<file path="src/rtl/mc51_prefetch_unit.sv">
// mc51 instruction prefetch: runs program-memory reads ahead into a byte queue.
// Optional bus watchdog enabled with `define FETCH_WDT_EN.
module mc51_prefetch_unit #(
    parameter int unsigned   AW         = 16,
    parameter int unsigned   DEPTH      = 4,
    parameter logic [AW-1:0] RESET_PC   = '0,
    parameter int unsigned   WDT_CYCLES = 255
) (
    input  logic                       clk,
    input  logic                       reset_n,
    input  logic                       i_jmp,
    input  logic [AW-1:0]              i_jmp_addr,
    input  logic                       i_instr_take,
    output logic                       o_instr_valid,
    output logic [7:0]                 o_instr,
    output logic [AW-1:0]              o_instr_pc,
    output logic [$clog2(DEPTH):0]     o_level,
    output logic [AW-1:0]              o_mem_addr,
    output logic                       o_psen_n,
    output logic                       o_rd_n,
    input  logic [7:0]                 i_mem_rdata,
    input  logic                       i_data_rdy,
    output logic                       o_bus_err
);

    localparam int unsigned PW = $clog2(DEPTH);
    localparam int unsigned LW = PW + 1;

    if (DEPTH < 2 || WDT_CYCLES < 2) begin : g_param_chk
        $error("mc51_prefetch_unit: DEPTH and WDT_CYCLES must be >= 2");
    end

    typedef enum logic [1:0] {
        IDLE,
        BUS,
        GAP
    } state_t;

    state_t        state_q;
    state_t        state_d;

    logic [7:0]    q_data [DEPTH];
    logic [AW-1:0] q_pc   [DEPTH];
    logic [PW-1:0] rd_ptr;
    logic [PW-1:0] wr_ptr;
    logic [LW-1:0] level;
    logic [AW-1:0] fetch_addr;
    logic          discard;

    logic          start;
    logic          done;
    logic          push;
    logic          pop;
    logic          timeout;

    assign start = (state_q == IDLE) && !i_jmp && (level < LW'(DEPTH));
    assign done  = (state_q == BUS) && (i_data_rdy || timeout);
    assign push  = (state_q == BUS) && i_data_rdy && !discard && !i_jmp;
    assign pop   = o_instr_valid && i_instr_take && !i_jmp;

    assign o_instr_valid = (level != '0);
    assign o_level       = level;
    assign o_instr       = q_data[rd_ptr];
    assign o_instr_pc    = q_pc[rd_ptr];

    always_comb begin
        state_d = state_q;
        unique case (state_q)
            IDLE:    if (start) state_d = BUS;
            BUS:     if (done) state_d = GAP;
            GAP:     state_d = IDLE;
            default: state_d = IDLE;
        endcase
    end

    always_ff @(posedge clk or negedge reset_n) begin
        if (!reset_n) begin
            state_q    <= IDLE;
            o_mem_addr <= RESET_PC;
            o_psen_n   <= 1'b1;
            o_rd_n     <= 1'b1;
            fetch_addr <= RESET_PC;
            discard    <= 1'b0;
        end else begin
            state_q <= state_d;
            if (start) begin
                o_mem_addr <= fetch_addr;
                o_psen_n   <= 1'b0;
                o_rd_n     <= 1'b0;
            end else if (done) begin
                o_psen_n <= 1'b1;
                o_rd_n   <= 1'b1;
            end
            if (i_jmp) begin
                fetch_addr <= i_jmp_addr;
            end else if (push) begin
                fetch_addr <= fetch_addr + 1'b1;
            end
            // A redirect that lands mid-access poisons the byte still in flight
            if (state_q == BUS && i_jmp && !done) begin
                discard <= 1'b1;
            end else if (state_q == BUS && i_data_rdy) begin
                discard <= 1'b0;
            end
        end
    end

    always_ff @(posedge clk or negedge reset_n) begin
        if (!reset_n) begin
            rd_ptr <= '0;
            wr_ptr <= '0;
            level  <= '0;
            for (int i = 0; i < DEPTH; i++) begin
                q_data[i] <= 8'h00;
                q_pc[i]   <= RESET_PC;
            end
        end else if (i_jmp) begin
            rd_ptr <= '0;
            wr_ptr <= '0;
            level  <= '0;
        end else begin
            if (push) begin
                q_data[wr_ptr] <= i_mem_rdata;
                q_pc[wr_ptr]   <= fetch_addr;
                wr_ptr         <= wr_ptr + 1'b1;
            end
            if (pop) begin
                rd_ptr <= rd_ptr + 1'b1;
            end
            unique case ({push, pop})
                2'b10:   level <= level + 1'b1;
                2'b01:   level <= level - 1'b1;
                default: ;
            endcase
        end
    end

`ifdef FETCH_WDT_EN
    localparam int unsigned CW = $clog2(WDT_CYCLES + 1);

    logic [CW-1:0] wdt_cnt;
    logic          bus_err_q;

    assign timeout   = (state_q == BUS) && !i_data_rdy &&
                       (wdt_cnt == CW'(WDT_CYCLES - 1));
    assign o_bus_err = bus_err_q;

    always_ff @(posedge clk or negedge reset_n) begin
        if (!reset_n) begin
            wdt_cnt   <= '0;
            bus_err_q <= 1'b0;
        end else begin
            bus_err_q <= timeout;
            if (start) begin
                wdt_cnt <= '0;
            end else if (state_q == BUS && !i_data_rdy) begin
                wdt_cnt <= wdt_cnt + 1'b1;
            end
        end
    end
`else
    assign timeout   = 1'b0;
    assign o_bus_err = 1'b0;
`endif

endmodule

</file>
<file path="config.mk">
export PLATFORM = ihp-sg13g2
export DESIGN_NAME = mc51_prefetch_unit
export DESIGN_NICKNAME = d
export VERILOG_FILES = /design/src/rtl/mc51_prefetch_unit.sv
export SDC_FILE = /design/constraint.sdc
export NUM_CORES = 1
export LEC_CHECK = 0
export BUFFER_PORTS_ARGS = -buffer_cell sg13g2_buf_2
export CORE_UTILIZATION = 46
export DETAILED_ROUTE_END_ITERATION = 10
export HOLD_SLACK_MARGIN = 0.05
export PLACE_DENSITY = 0.69
export SLEW_MARGIN = 40
export SYNTH_ARGS = -nofsm -noshare
export SYNTH_HDL_FRONTEND = slang
export SYNTH_SLANG_ARGS = --single-unit
</file>
<file path="constraint.sdc">
create_clock -name clk -period 3.38 [get_ports clk]
set_input_delay 0.676 -clock clk [delete_from_list [all_inputs] [get_ports clk]]
set_output_delay 0.676 -clock clk [all_outputs]
set_load 0.02 [all_outputs]
</file>
### After elaboration in Yosys (flattened, before gate mapping)

Cells that the tools add are included.

| storage, ports and cells | value |
|---|---|
| flip-flop bits (word level) | 139 |
| bits of input ports | 29 |
| output and inout bits | 47 |
| word-level logic and storage cells | 82 |

| operators by class | value |
|---|---|
| $add $sub $neg | 5 |
| magnitude comparators | 4 |
| eq/ne operators | 5 |
| muxes and demuxes | 27 |
| bitwise logic cells | 3 |
| reductions and logical operators | 22 |

Operators by type and width:

| cell | count |
|---|---|
| 16-bit 2-to-1 mux | 5 |
| 64-bit bitwise mux | 1 |
| 16-bit binary-select mux with 2-bit select | 1 |
| 32-bit bitwise mux | 1 |
| 16-bit demux with 2-bit select | 1 |
| 8-bit 2-to-1 mux | 3 |
| 16-bit by 1-bit adder with 16-bit output (second input constant) | 1 |
| 8-bit binary-select mux with 2-bit select | 1 |
| 8-bit demux with 2-bit select | 1 |
| 2-bit 2-to-1 mux | 6 |
| 1-bit logical AND | 10 |
| 2-bit nonzero test | 4 |
| 3-bit greater-or-equal comparator (second input constant) | 2 |
| 2-bit inverter with 3-bit output | 2 |
| 3-bit case mux with 2 select lines | 1 |
| 3-bit nonzero test | 2 |
| 2-bit by 1-bit adder with 2-bit output (second input constant) | 2 |
| 2-bit by 1-bit == test with 1-bit output (second input constant) | 2 |
| 1-bit 2-to-1 mux | 4 |
| 2-bit case mux with 2 select lines | 1 |
| 2-bit AND reduction | 2 |
| 3-bit by 1-bit adder with 3-bit output (second input constant) | 1 |
| 1-bit zero test | 3 |
| 3-bit by 1-bit less-than comparator with 1-bit output (second input constant) | 1 |
| 8 further kinds | 8 |

### Depth between registers and ports, before layout

Gate-level depths: netlist of the first run.

| logic depth | value |
|---|---|
| word-level depth | 7 |
| gate-level depth with buffers | 7 |
| gate-level depth less buffers | 5 |

### Worst setup path before layout of the first run

OpenSTA, ideal clock, no wires.

| path | value |
|---|---|
| kind | reg2out |
| start | reg rd_ptr[0] |
| end | out o_instr[3] |
| arrival | 0.978 ns |
| required time | 2.704 ns |
| setup slack | 1.726 ns |
| cell stages (with the launch flop) | 4 |
| path buffers | 2 |
| cell sequence | dfrbpq_1 buf_1 buf_2 mux4_1 |

| on the way | value |
|---|---|
| cells in the longest elaborated chain, start to end | 4 |

RTL lines:

| item | RTL line | text |
|---|---|---|
| start: declaration | 44 | `logic [PW-1:0] rd_ptr;` |
| start signal: assignment | 128 | `rd_ptr <= rd_ptr + 1'b1;` |
| 2-bit inverter with 3-bit output (not written as such) | 63 | `assign o_instr = q_data[rd_ptr];` |
| 8-bit binary-select mux with 2-bit select | 63 |  |
| 8-bit 2-to-1 mux (not written as such) (2 in series) | 63 |  |
| end: declaration | 15 | `output logic [7:0] o_instr,` |

Every way passes these cells. The select of a mux whose other input is x is not followed.

### Final worst setup path of the first run

| path | value |
|---|---|
| start | reg rd_ptr[0] |
| end | out o_instr_pc[6] |

| on the way | value |
|---|---|
| cells in the longest elaborated chain, start to end | 4 |

RTL lines:

| item | RTL line | text |
|---|---|---|
| 2-bit inverter with 3-bit output (not written as such) | 64 | `assign o_instr_pc = q_pc[rd_ptr];` |
| 16-bit binary-select mux with 2-bit select | 64 |  |
| 16-bit 2-to-1 mux (not written as such) (2 in series) | 64 |  |
| end: declaration | 16 | `output logic [AW-1:0] o_instr_pc,` |

Every way passes these cells. The select of a mux whose other input is x is not followed.

==> results of run 1 <==
==> how the worst max path moves through the flow <==
stage | cells after the start | to | startpoint
global placement | 6 | q_pc[61]$_DFFE_PN0P_ | i_data_rdy
detailed placement | 6 | q_pc[53]$_DFFE_PN0P_ | i_data_rdy
CTS | 4 | o_instr_pc[6] | rd_ptr[0]$_DFFE_PN0P_
floorplan | 3 | o_instr[3] | rd_ptr[0]$_DFFE_PN0P_
global route | 4 | o_instr_pc[6] | rd_ptr[0]$_DFFE_PN0P_
finish | 4 | o_instr_pc[6] | rd_ptr[0]$_DFFE_PN0P_
==> stage by stage <==
step           hold WS (ps)  total power, mW  setup WS [ps]  cell area [um^2]
5_1_grt                 322             6.18            909             13600
2_1_floorplan           279             3.63           1730             11600
3_3_place_gp            294             3.99           1070             12100
3_5_place_dp            297             4.00           1020             12100
4_1_cts                 301             6.01            990             13600
6_report                302             5.96           1020             13600
==> layout by cell type, fill, tap and decap left out, types with 4 or more instances in the layout <==
| cell type | instances |
|---|---|
| dfrbpq_1 | 139 |
| mux2_1 | 111 |
| buf_2 | 77 |
| buf_1 | 55 |
| buf_8 | 33 |
| mux4_1 | 24 |
| inv_1 | 18 |
| o21ai_1 | 18 |
| nand2_1 | 18 |
| buf_16 | 16 |
| xor2_1 | 12 |
| xnor2_1 | 11 |
| nor2_1 | 10 |
| nand3_1 | 9 |
| nand4_1 | 6 |
| nor3_1 | 4 |
==> final cells by class <==
class	instances	area, um^2
Clock inverter	11	59.9
Sequential cell	139	6810
Tie cell	1	7.26
Timing Repair Buffer	132	1100
Multi-Input combinational cell	247	4130
Clock buffer	49	1500
Inverter	7	38.1
Fill cell	1226	10900
==> report_power, final <==
| group | switching [mW] | total, mW | internal (mW) |
|---|---|---|---|
| registers | 0.158 | 2.89 | 2.73 |
| clock network | 0.582 | 1.99 | 1.41 |
| logic | 0.480 | 1.08 | 0.598 |
==> logic make-up (layout without fill, tap and decap cells) <==
| logic type | count (synthesis) | count (layout) | synth area share (%) |
|---|---|---|---|
| compound gates | 21 | 21 | 1.67 |
| xor+xnor | 23 | 23 | 2.88 |
| buf+inv | 51 | 199 | 5.68 |
| flops | 139 | 139 | 58.7 |
| mux | 138 | 138 | 25.8 |
| other cells | 1 | 1 | 0.0625 |
| simple gates | 65 | 65 | 5.27 |
==> state kept, by name, summed over array words and instances (netlist names) <==
register    flops
discard         1
state_q         2
o_level         3
o_mem_addr     16
fetch_addr     16
q_pc           64
rd_ptr          2
wr_ptr          2
o_rd_n          1
q_data         32
==> metal layers <==
layer   share of wire [%]  global-route usage (%)
Metal2                 55                    18.4
Metal3                 44                    11.6
Metal4               0.73                       0
Metal5                  0                       0
==> tightest hold or removal path, stage by stage, from the launching register on <==
cell,delay [ps]
dfrbpq_1,190
a21oi_1,50
nor2_1,30
==> summary.txt, run 1 <==
Timing
  – Slew of the pin with the lowest slew margin: 891 ps
  – Tcrit/Tclk final: a little over two thirds
  – Rel. slew slack: 64.5%
  – Final setup viols: 0
  – Max Slew Vio Count: 0
  – F_max: between 400 and 500 MHz
  – Clock skew: roughly 5.6 ps
  – RSZ-0062 raised after global routing: no
  – Final hold vios: 0
  – Minimum clock period: between 2000 and 2500 ps
  – Final setup TNS: 0 ps
  – Number of max-fanout violations in the final report: 1

Routing
  – Post-DR wirelength/cell: about 34 um
  – Final antenna-violating net count: 0
  – Metal2 wire length: roughly 11 mm
  – DR WL Metal4: between 100 and 150 um
  – DR WL Metal3: 8.83 mm
  – DR iter-0 viols: between 150 and 200
  – Post-DR vias/cell: 6.41
  – Drt first pass iters: 4
  – Overall routed net length: between 15 and 20 mm
  – # DRC: 0
  – Vias: approximately 3,800

Min path
  – Hold EP: discard$_DFFE_PN0P_
  – Hold path start: discard$_DFFE_PN0P_
  – Min-delay worst type: reg -> reg
  – Hold Path Cell Cnt: 2

Floorplanning
  – Initial Util: 47.3%
  – CORE AREA: ~0.025 mm^2
  – Tap cells: 0
  – Die Y: slightly below 200 um
  – Die W: just under 200 um
  – Ports: 76
  – Die Area: 0.0376 mm^2
  – FP Rows: 41

Clock network
  – CTS tree: built
  – Clock sinks: around 140
  – H-tree depth: 5
  – Post_cts resized: 0
  – Post-CTS Setup Inserts: 0
  – CTS Hold Bufs: 0
  – Clk Latency, worst-skew pair: roughly 360 ps
  – Max clock buf depth: 3
  – Clock root buffer: buf_8
  – CTS buffer count: 49
  – CTS clk-pin slew, worst paths: about 30 ps

Synthesis
  – Top cell type's share of synthesized area: between 50% and 60%
  – Mapped Avg Cell Area: around 26 um^2
  – Netlist cell types: 34
  – Syn_nets: between 400 and 500
  – Top cell type by total area after synthesis: dfrbpq_1
  – Post-synth top cells: dfrbpq_1, mux2_1, mux4_1
  – Mapped cell area: 0.0116 mm^2
  – Post-Syn Instances: about 440
  – Seq/Total Area, Yosys: between 50 and 60%
  – Top cells by area, synth: dfrbpq_1, mux2_1, mux4_1, buf_16, xor2_1
  – Post-synth top flop: dfrbpq_1
  – Synth warn: 1
  – Count leader, synth: dfrbpq_1
  – Synthesized flop and latch total: roughly 140

Worst setup path
  – Crit Reg-Reg Startpoint: state_q[0]$_DFFE_PN0P_
  – Worst path cell trace: buf_1, buf_1, mux4_1, buf_2
  – CP bufs+invs: 3
  – Endpoint class of the critical path: primary output
  – CP max FO: 7
  – Reg2Reg Depth: 5
  – Delay-heaviest family, CP: buffers and inverters
  – Critical-path top delay cell: dfrbpq_1
  – Critical path type: reg -> out
  – Largest stage delay, worst path: between 300 and 400 ps
  – Flop-to-flop setup slack: between 1500 and 2000 ps
  – Required time of the critical path: about 2700 ps
  – Arrival time worst endpoint: around 1700 ps
  – Setup crit start kind: flip-flop
  – Crit path top cell by count: buf_1
  – Reg-to-Reg End: q_pc[62]$_DFFE_PN0P_

GRT
  – Remaining global-route overflow: 0
  – Largest net degree at the start of global routing: 17
  – Number of global-route vias before repair: around 4,300
  – Initial antenna violation count: 0
  – First-pass GRT wire length: around 30 mm
  – Gr usage total: 7.33%

Finish
  – Area grow syn2layout: 17.6%
  – N_diodes: 0
  – Share of layout cells above drive strength 1: a little under a quarter
  – Final core utilization: 55.6%
  – Finished Layout Cells: between 500 and 600
  – Nets: approximately 610

Placement
  – DP Wirelength: about 15 mm
  – Routability cong.: around 0.50
  – I/O Buffers: 74
  – Post-Place Cells: ~530

Pwr
  – Pwr/cell area: 437 mW/mm^2
  – Lkg Pwr: ~800 nW
  – Peak supply drop: 0.0103 V

Flow run
  – Max-cap viol count: 0

Run status
  – Status: finished, violations left
  – Failing checks: fanout limit
(Power assumes the default switching activity.)
==> run 2, diff against run 1 <==
==> constraint.sdc (replaced) <==
create_clock -name clk -period 2.3 [get_ports clk]
set_input_delay 0.46 -clock clk [delete_from_list [all_inputs] [get_ports clk]]
set_output_delay 0.46 -clock clk [all_outputs]
set_load 0.02 [all_outputs]
==> run 2 against run 1 <==
Net effect:
- the run still ends with fanout limit unresolved
- register-to-register slack got worse by 750 ps
- utilization is 0.096 points higher
- sequential cell count unchanged
- clock power rose by 48%
- combinational power grew 47%
- power rose by 47%
- setup slack got worse by 720 ps
- first-iteration DRC count is 16% lower
- global-route usage about the same
- largest cell class unchanged
==> summary.txt, run 2 (synthesis gave the netlist of run 1 again) <==
Clock network
  – Post-CTS Setup Inserts: 0
  – Max clock buf depth: 3
  – CTS clk-pin slew, worst paths: ~30 ps
  – Clock sinks: roughly 140
  – Post_cts resized: 0
  – CTS tree: built
  – Clk Latency, worst-skew pair: 370 ps
  – H-tree depth: 5
  – Clock root buffer: buf_8
  – CTS Hold Bufs: 0
  – CTS buffer count: 49

Routing
  – Vias: ~3,800
  – Post-DR wirelength/cell: ~34 um
  – Post-DR vias/cell: about 6.5
  – Final antenna-violating net count: 0
  – DR iter-0 viols: 139
  – Drt first pass iters: 4
  – Overall routed net length: 20.0 mm
  – # DRC: 0

Floorplanning
  – FP Rows: 41
  – Die W: roughly 190 um
  – Die Area: approximately 0.038 mm^2
  – CORE AREA: 0.0245 mm^2
  – Initial Util: between 40 and 50%
  – Tap cells: 0
  – Die Y: 194 um
  – Ports: 76

Placement
  – I/O Buffers: 74
  – DP Area: between 0.01 and 0.015 mm^2
  – Post-Place Cells: 529
  – Setup WS pre-CTS: 532 ps
  – DP Wirelength: 14.6 mm
  – Routability cong.: 0.497

Timing
  – Final setup viols: 0
  – Minimum clock period: approximately 2000 ps
  – Number of max-fanout violations in the final report: 1
  – Max Slew Vio Count: 0
  – Tcrit/Tclk final: just under 90%
  – RSZ-0062 raised after global routing: no
  – F_max: around 500 MHz
  – Clock skew: between 15 and 20 ps
  – Slew of the pin with the lowest slew margin: about 400 ps
  – Final setup TNS: 0 ps
  – Final hold vios: 0
  – Rel. slew slack: a little over four fifths
  – Final WS setup: between 200 and 300 ps

Worst setup path
  – Critical path type: reg -> out
  – Endpoint class of the critical path: primary output
  – CP max FO: 8
  – Arrival time worst endpoint: between 1500 and 2000 ps
  – Setup crit start kind: flip-flop
  – Required time of the critical path: approximately 1800 ps

Finish
  – Number of flip-flops in the largest register: between 60 and 70
  – Share of layout cells above drive strength 1: between 20% and 30%
  – Multi-input gate area: between 0.004 and 0.005 mm^2
  – Register area: 0.00681 mm^2
  – N_diodes: 0
  – Top Registers: q_pc (64), q_data (32)
  – Biggest register: q_pc
  – Filler Cell Count: around 1,200
  – Fin area: 0.0137 mm^2
  – Most frequent cells in the layout: dfrbpq_1, mux2_1, buf_2
  – Nets: 609
  – Most common cell after layout, fill and taps aside: dfrbpq_1
  – Finished Layout Cells: 589
  – Area grow syn2layout: 17.8%

Flow run
  – Max-cap viol count: 0

GRT
  – Number of global-route vias before repair: approximately 4,400
  – Gr usage total: 7.31%
  – Remaining global-route overflow: 0
  – Largest net degree at the start of global routing: 17
  – First-pass GRT wire length: around 31 mm
  – Initial antenna violation count: 0

Pwr
  – Power Total: around 9 mW
  – Lkg Pwr: between 700 and 800 nW
  – Peak supply drop: approximately 0.0064 V
  – Pwr/cell area: 642 mW/mm^2

Run status
  – Status: finished, violations left
  – Failing checks: fanout limit

Min path
  – Min-delay worst type: in -> reg
-- run 2: cell types whose count changed in the layout (fill, tap and decap cells not counted), sizes merged --
cell  previous run  this run
buf            181       184
-- run 2: metal layers --
layer	vias up	track usage [%]	routed length, um
Metal1	1986	-	-
Metal2	1823	17.8	11000
Metal3	18	12.0	8910
Metal4	0	0	135
Metal5	-	0	0
-- run 2: worst max-delay path: stages (launching register included) --
cell and delay, ps:
dfrbpq_1 350, buf_1 370, mux4_1 340, buf_2 110
-- run 2: stage by stage --
step	utilization, %	hold WS, ps
3_3_place_gp	49.3	297
5_1_grt	55.7	213
4_1_cts	55.7	239
2_1_floorplan	-	279
6_report	55.7	250
3_5_place_dp	49.3	309
-- run 2: power breakdown --
group	switching [mW]	internal, mW	total [mW]
clock network	0.877	2.07	2.95
registers	0.228	4.01	4.24
logic	0.708	0.879	1.59
-- run 2: path summary, 6_finish.rpt --
check / from / end / slack [ps] / cells past startpoint
max in group asynchronous: reset_n / q_data[11]$_DFFE_PN0P_ / 1330 / 4
min: i_jmp_addr[0] / fetch_addr[0]$_DFFE_PN0P_ / 250 / 3
max: rd_ptr[0]$_DFFE_PN0P_ / o_instr_pc[6] / 290 / 3
max reg2reg: state_q[0]$_DFFE_PN0P_ / q_pc[25]$_DFFE_PN0P_ / 850 / 6
min reg2reg: q_data[4]$_DFFE_PN0P_ / q_data[4]$_DFFE_PN0P_ / 310 / 1
min in group asynchronous: reset_n / q_pc[55]$_DFFE_PN0P_ / 360 / 1
-- run 2: layout make-up --
class / instances / area share (%)
Tie cell: 1 / 0.0531
Multi-Input combinational cell: 247 / 30.2
Inverter: 7 / 0.279
Timing Repair Buffer: 135 / 8.20
Clock inverter: 11 / 0.438
Clock buffer: 49 / 11.0
Sequential cell: 139 / 49.8
==> run 3, diff against run 2 <==
--- a/config.mk
+++ b/config.mk
@@ -9,8 +9,7 @@
 export CORE_UTILIZATION = 46
 export DETAILED_ROUTE_END_ITERATION = 10
 export HOLD_SLACK_MARGIN = 0.05
-export PLACE_DENSITY = 0.69
-export SLEW_MARGIN = 40
+export PLACE_DENSITY = 0.67
 export SYNTH_ARGS = -nofsm -noshare
 export SYNTH_HDL_FRONTEND = slang
 export SYNTH_SLANG_ARGS = --single-unit
==> run 3 against run 2 <==
Net effect:
- the flow still finishes with violations (fanout limit)
- clock skew shrank 1.4 ps
- power shrank 0.25%
- final cell count grew 0.51%
==> summary.txt, run 3 (synthesis gave the netlist of run 1 again) <==
Timing
  – Max Slew Vio Count: 0
  – Minimum clock period: 2000 ps
  – F_max: between 400 and 500 MHz
  – Final hold vios: 0
  – Rel. slew slack: 81.2%
  – Number of max-fanout violations in the final report: 1
  – Slew of the pin with the lowest slew margin: between 400 and 500 ps
  – RSZ-0062 raised after global routing: no
  – Final setup viols: 0
  – Final setup TNS: 0 ps
  – Clock skew: around 16 ps
  – Tcrit/Tclk final: 87.1%

Routing
  – Post-DR vias/cell: between 6 and 7
  – Drt first pass iters: 4
  – DR WL Metal4: about 140 um
  – # DRC: 0
  – Vias: ~3,900
  – DR iter-0 viols: roughly 150
  – Final antenna-violating net count: 0
  – Highest routed layer: Metal5
  – Overall routed net length: approximately 20 mm
  – Metal2 wire length: between 10 and 15 mm
  – DR WL Metal3: a little under 9 mm
  – Post-DR wirelength/cell: between 30 and 40 um

Flow run
  – Max-cap viol count: 0

Pwr
  – Switching share of power: roughly a fifth
  – Lkg Pwr: 787 nW
  – Comb power frac: 18.3%
  – Pwr/cell area: ~640 mW/mm^2
  – Clock power share: roughly a third
  – Int Pwr: between 6 and 7 mW
  – Psw: 1.79 mW
  – Peak supply drop: around 0.0086 V
  – Register share of total power: between 40% and 50%

Run status
  – Failing checks: fanout limit
  – Status: finished, violations left

Finish
  – Top Registers: q_pc (64), q_data (32)
  – Most frequent cells in the layout: dfrbpq_1, mux2_1, buf_2
  – Biggest register: q_pc
  – Number of flip-flops in the largest register: 64
  – Nets: 612
  – Finished Layout Cells: 592
  – Area grow syn2layout: 18.0%
  – N_diodes: 0
  – Share of layout cells above drive strength 1: about a quarter
  – Final core utilization: 55.8%
  – Most common cell after layout, fill and taps aside: dfrbpq_1

Worst setup path
  – Critical path type: reg -> out
  – Critical-path top delay cell: buf_1
  – Largest stage delay, worst path: approximately 400 ps
  – Delay-heaviest family, CP: buffers and inverters
  – Required time of the critical path: between 1500 and 2000 ps
  – Worst path cell trace: buf_1, mux4_1, buf_2
  – CP bufs+invs: 2
  – Setup crit start kind: flip-flop
  – Arrival time worst endpoint: 1540 ps
  – Endpoint class of the critical path: primary output
  – CP max FO: 8

Placement
  – DP Wirelength: about 15 mm
  – Post-Place Cells: 532
  – I/O Buffers: between 70 and 80
  – Routability cong.: 0.490

Floorplanning
  – Tap cells: 0
  – Die W: about 190 um
  – Ports: 76
  – Initial Util: 47.3%
  – FP Rows: 41
  – Die Area: ~0.038 mm^2
  – CORE AREA: ~0.025 mm^2
  – Die Y: ~190 um

GRT
  – Largest net degree at the start of global routing: 17
  – Remaining global-route overflow: 0
  – Number of global-route vias before repair: around 4,300
  – Initial antenna violation count: 0
  – Gr usage total: 7.21%
  – First-pass GRT wire length: 30.4 mm

Clock network
  – CTS clk-pin slew, worst paths: 30 ps
  – CTS Hold Bufs: 0
  – Post_cts resized: 0
  – Post-CTS Setup Inserts: 0
  – CTS tree: built
  – Clk Latency, worst-skew pair: about 370 ps
  – Max clock buf depth: 3
  – Clock sinks: 139
  – Clock root buffer: buf_8
  – H-tree depth: 5
  – CTS buffer count: between 40 and 50

Min path
  – Min-delay worst type: in -> reg
-- run 3: changes by cell type in the layout (fill, tap and decap cells not counted) --
cell / change
buf_1: +2
buf_2: +1
-- run 3: power groups by stage --
stage	Clock, mW	Combinational [mW]	Sequential (mW)
after floorplan	0	1.08	4.24
after global routing	3.07	1.71	4.28
final	2.92	1.60	4.23
after CTS	2.95	1.64	4.24
after detailed placement	0	1.63	4.26
after global placement	0	1.61	4.25
-- run 3: final timing paths --
check | start | endpoint | slack, ps | cells past startpoint
setup reg to reg | state_q[0]$_DFFE_PN0P_ | q_data[6]$_DFFE_PN0P_ | 700 | 6
hold reg to reg | q_pc[61]$_DFFE_PN0P_ | q_pc[61]$_DFFE_PN0P_ | 310 | 1
min in group asynchronous | reset_n | q_pc[55]$_DFFE_PN0P_ | 460 | 2
max in group asynchronous | reset_n | q_data[24]$_DFFE_PN0P_ | 1290 | 4
hold / removal | i_jmp_addr[0] | fetch_addr[0]$_DFFE_PN0P_ | 260 | 3
setup / recovery | rd_ptr[0]$_DFFE_PN0P_ | o_instr[1] | 300 | 3
-- run 3: final cells by class --
type / count / area, um^2
Inverter: 7 / 38.1
Fill cell: 1235 / 10900
Clock buffer: 49 / 1500
Clock inverter: 11 / 59.9
Multi-Input combinational cell: 247 / 4130
Tie cell: 1 / 7.26
Timing Repair Buffer: 138 / 1140
Sequential cell: 139 / 6810
-- run 3: per-layer routing --
metal	global-route usage (%)	up-vias
Metal5	0	-
Metal4	0	4
Metal3	11.8	32
Metal2	17.5	1827
Metal1	-	2005
-- run 3: per-stage QoR --
step	worst slack, ps	instance area, um^2	hold WS (ps)	power (mW)
CTS	270	13700	240	8.82
detailed placement	428	12100	306	5.89
finish	296	13700	260	8.75
floorplan	862	11600	279	5.33
global route	204	13700	204	9.06
global placement	528	12100	298	5.85
-- run 3: worst reg2reg max path: stages, from the launching register on --
cell and delay [ps]:
dfrbpq_1 190, nor2b_2 190, nand2_2 110, nor2_1 100
nand3_1 420, buf_1 280, mux2_1 180
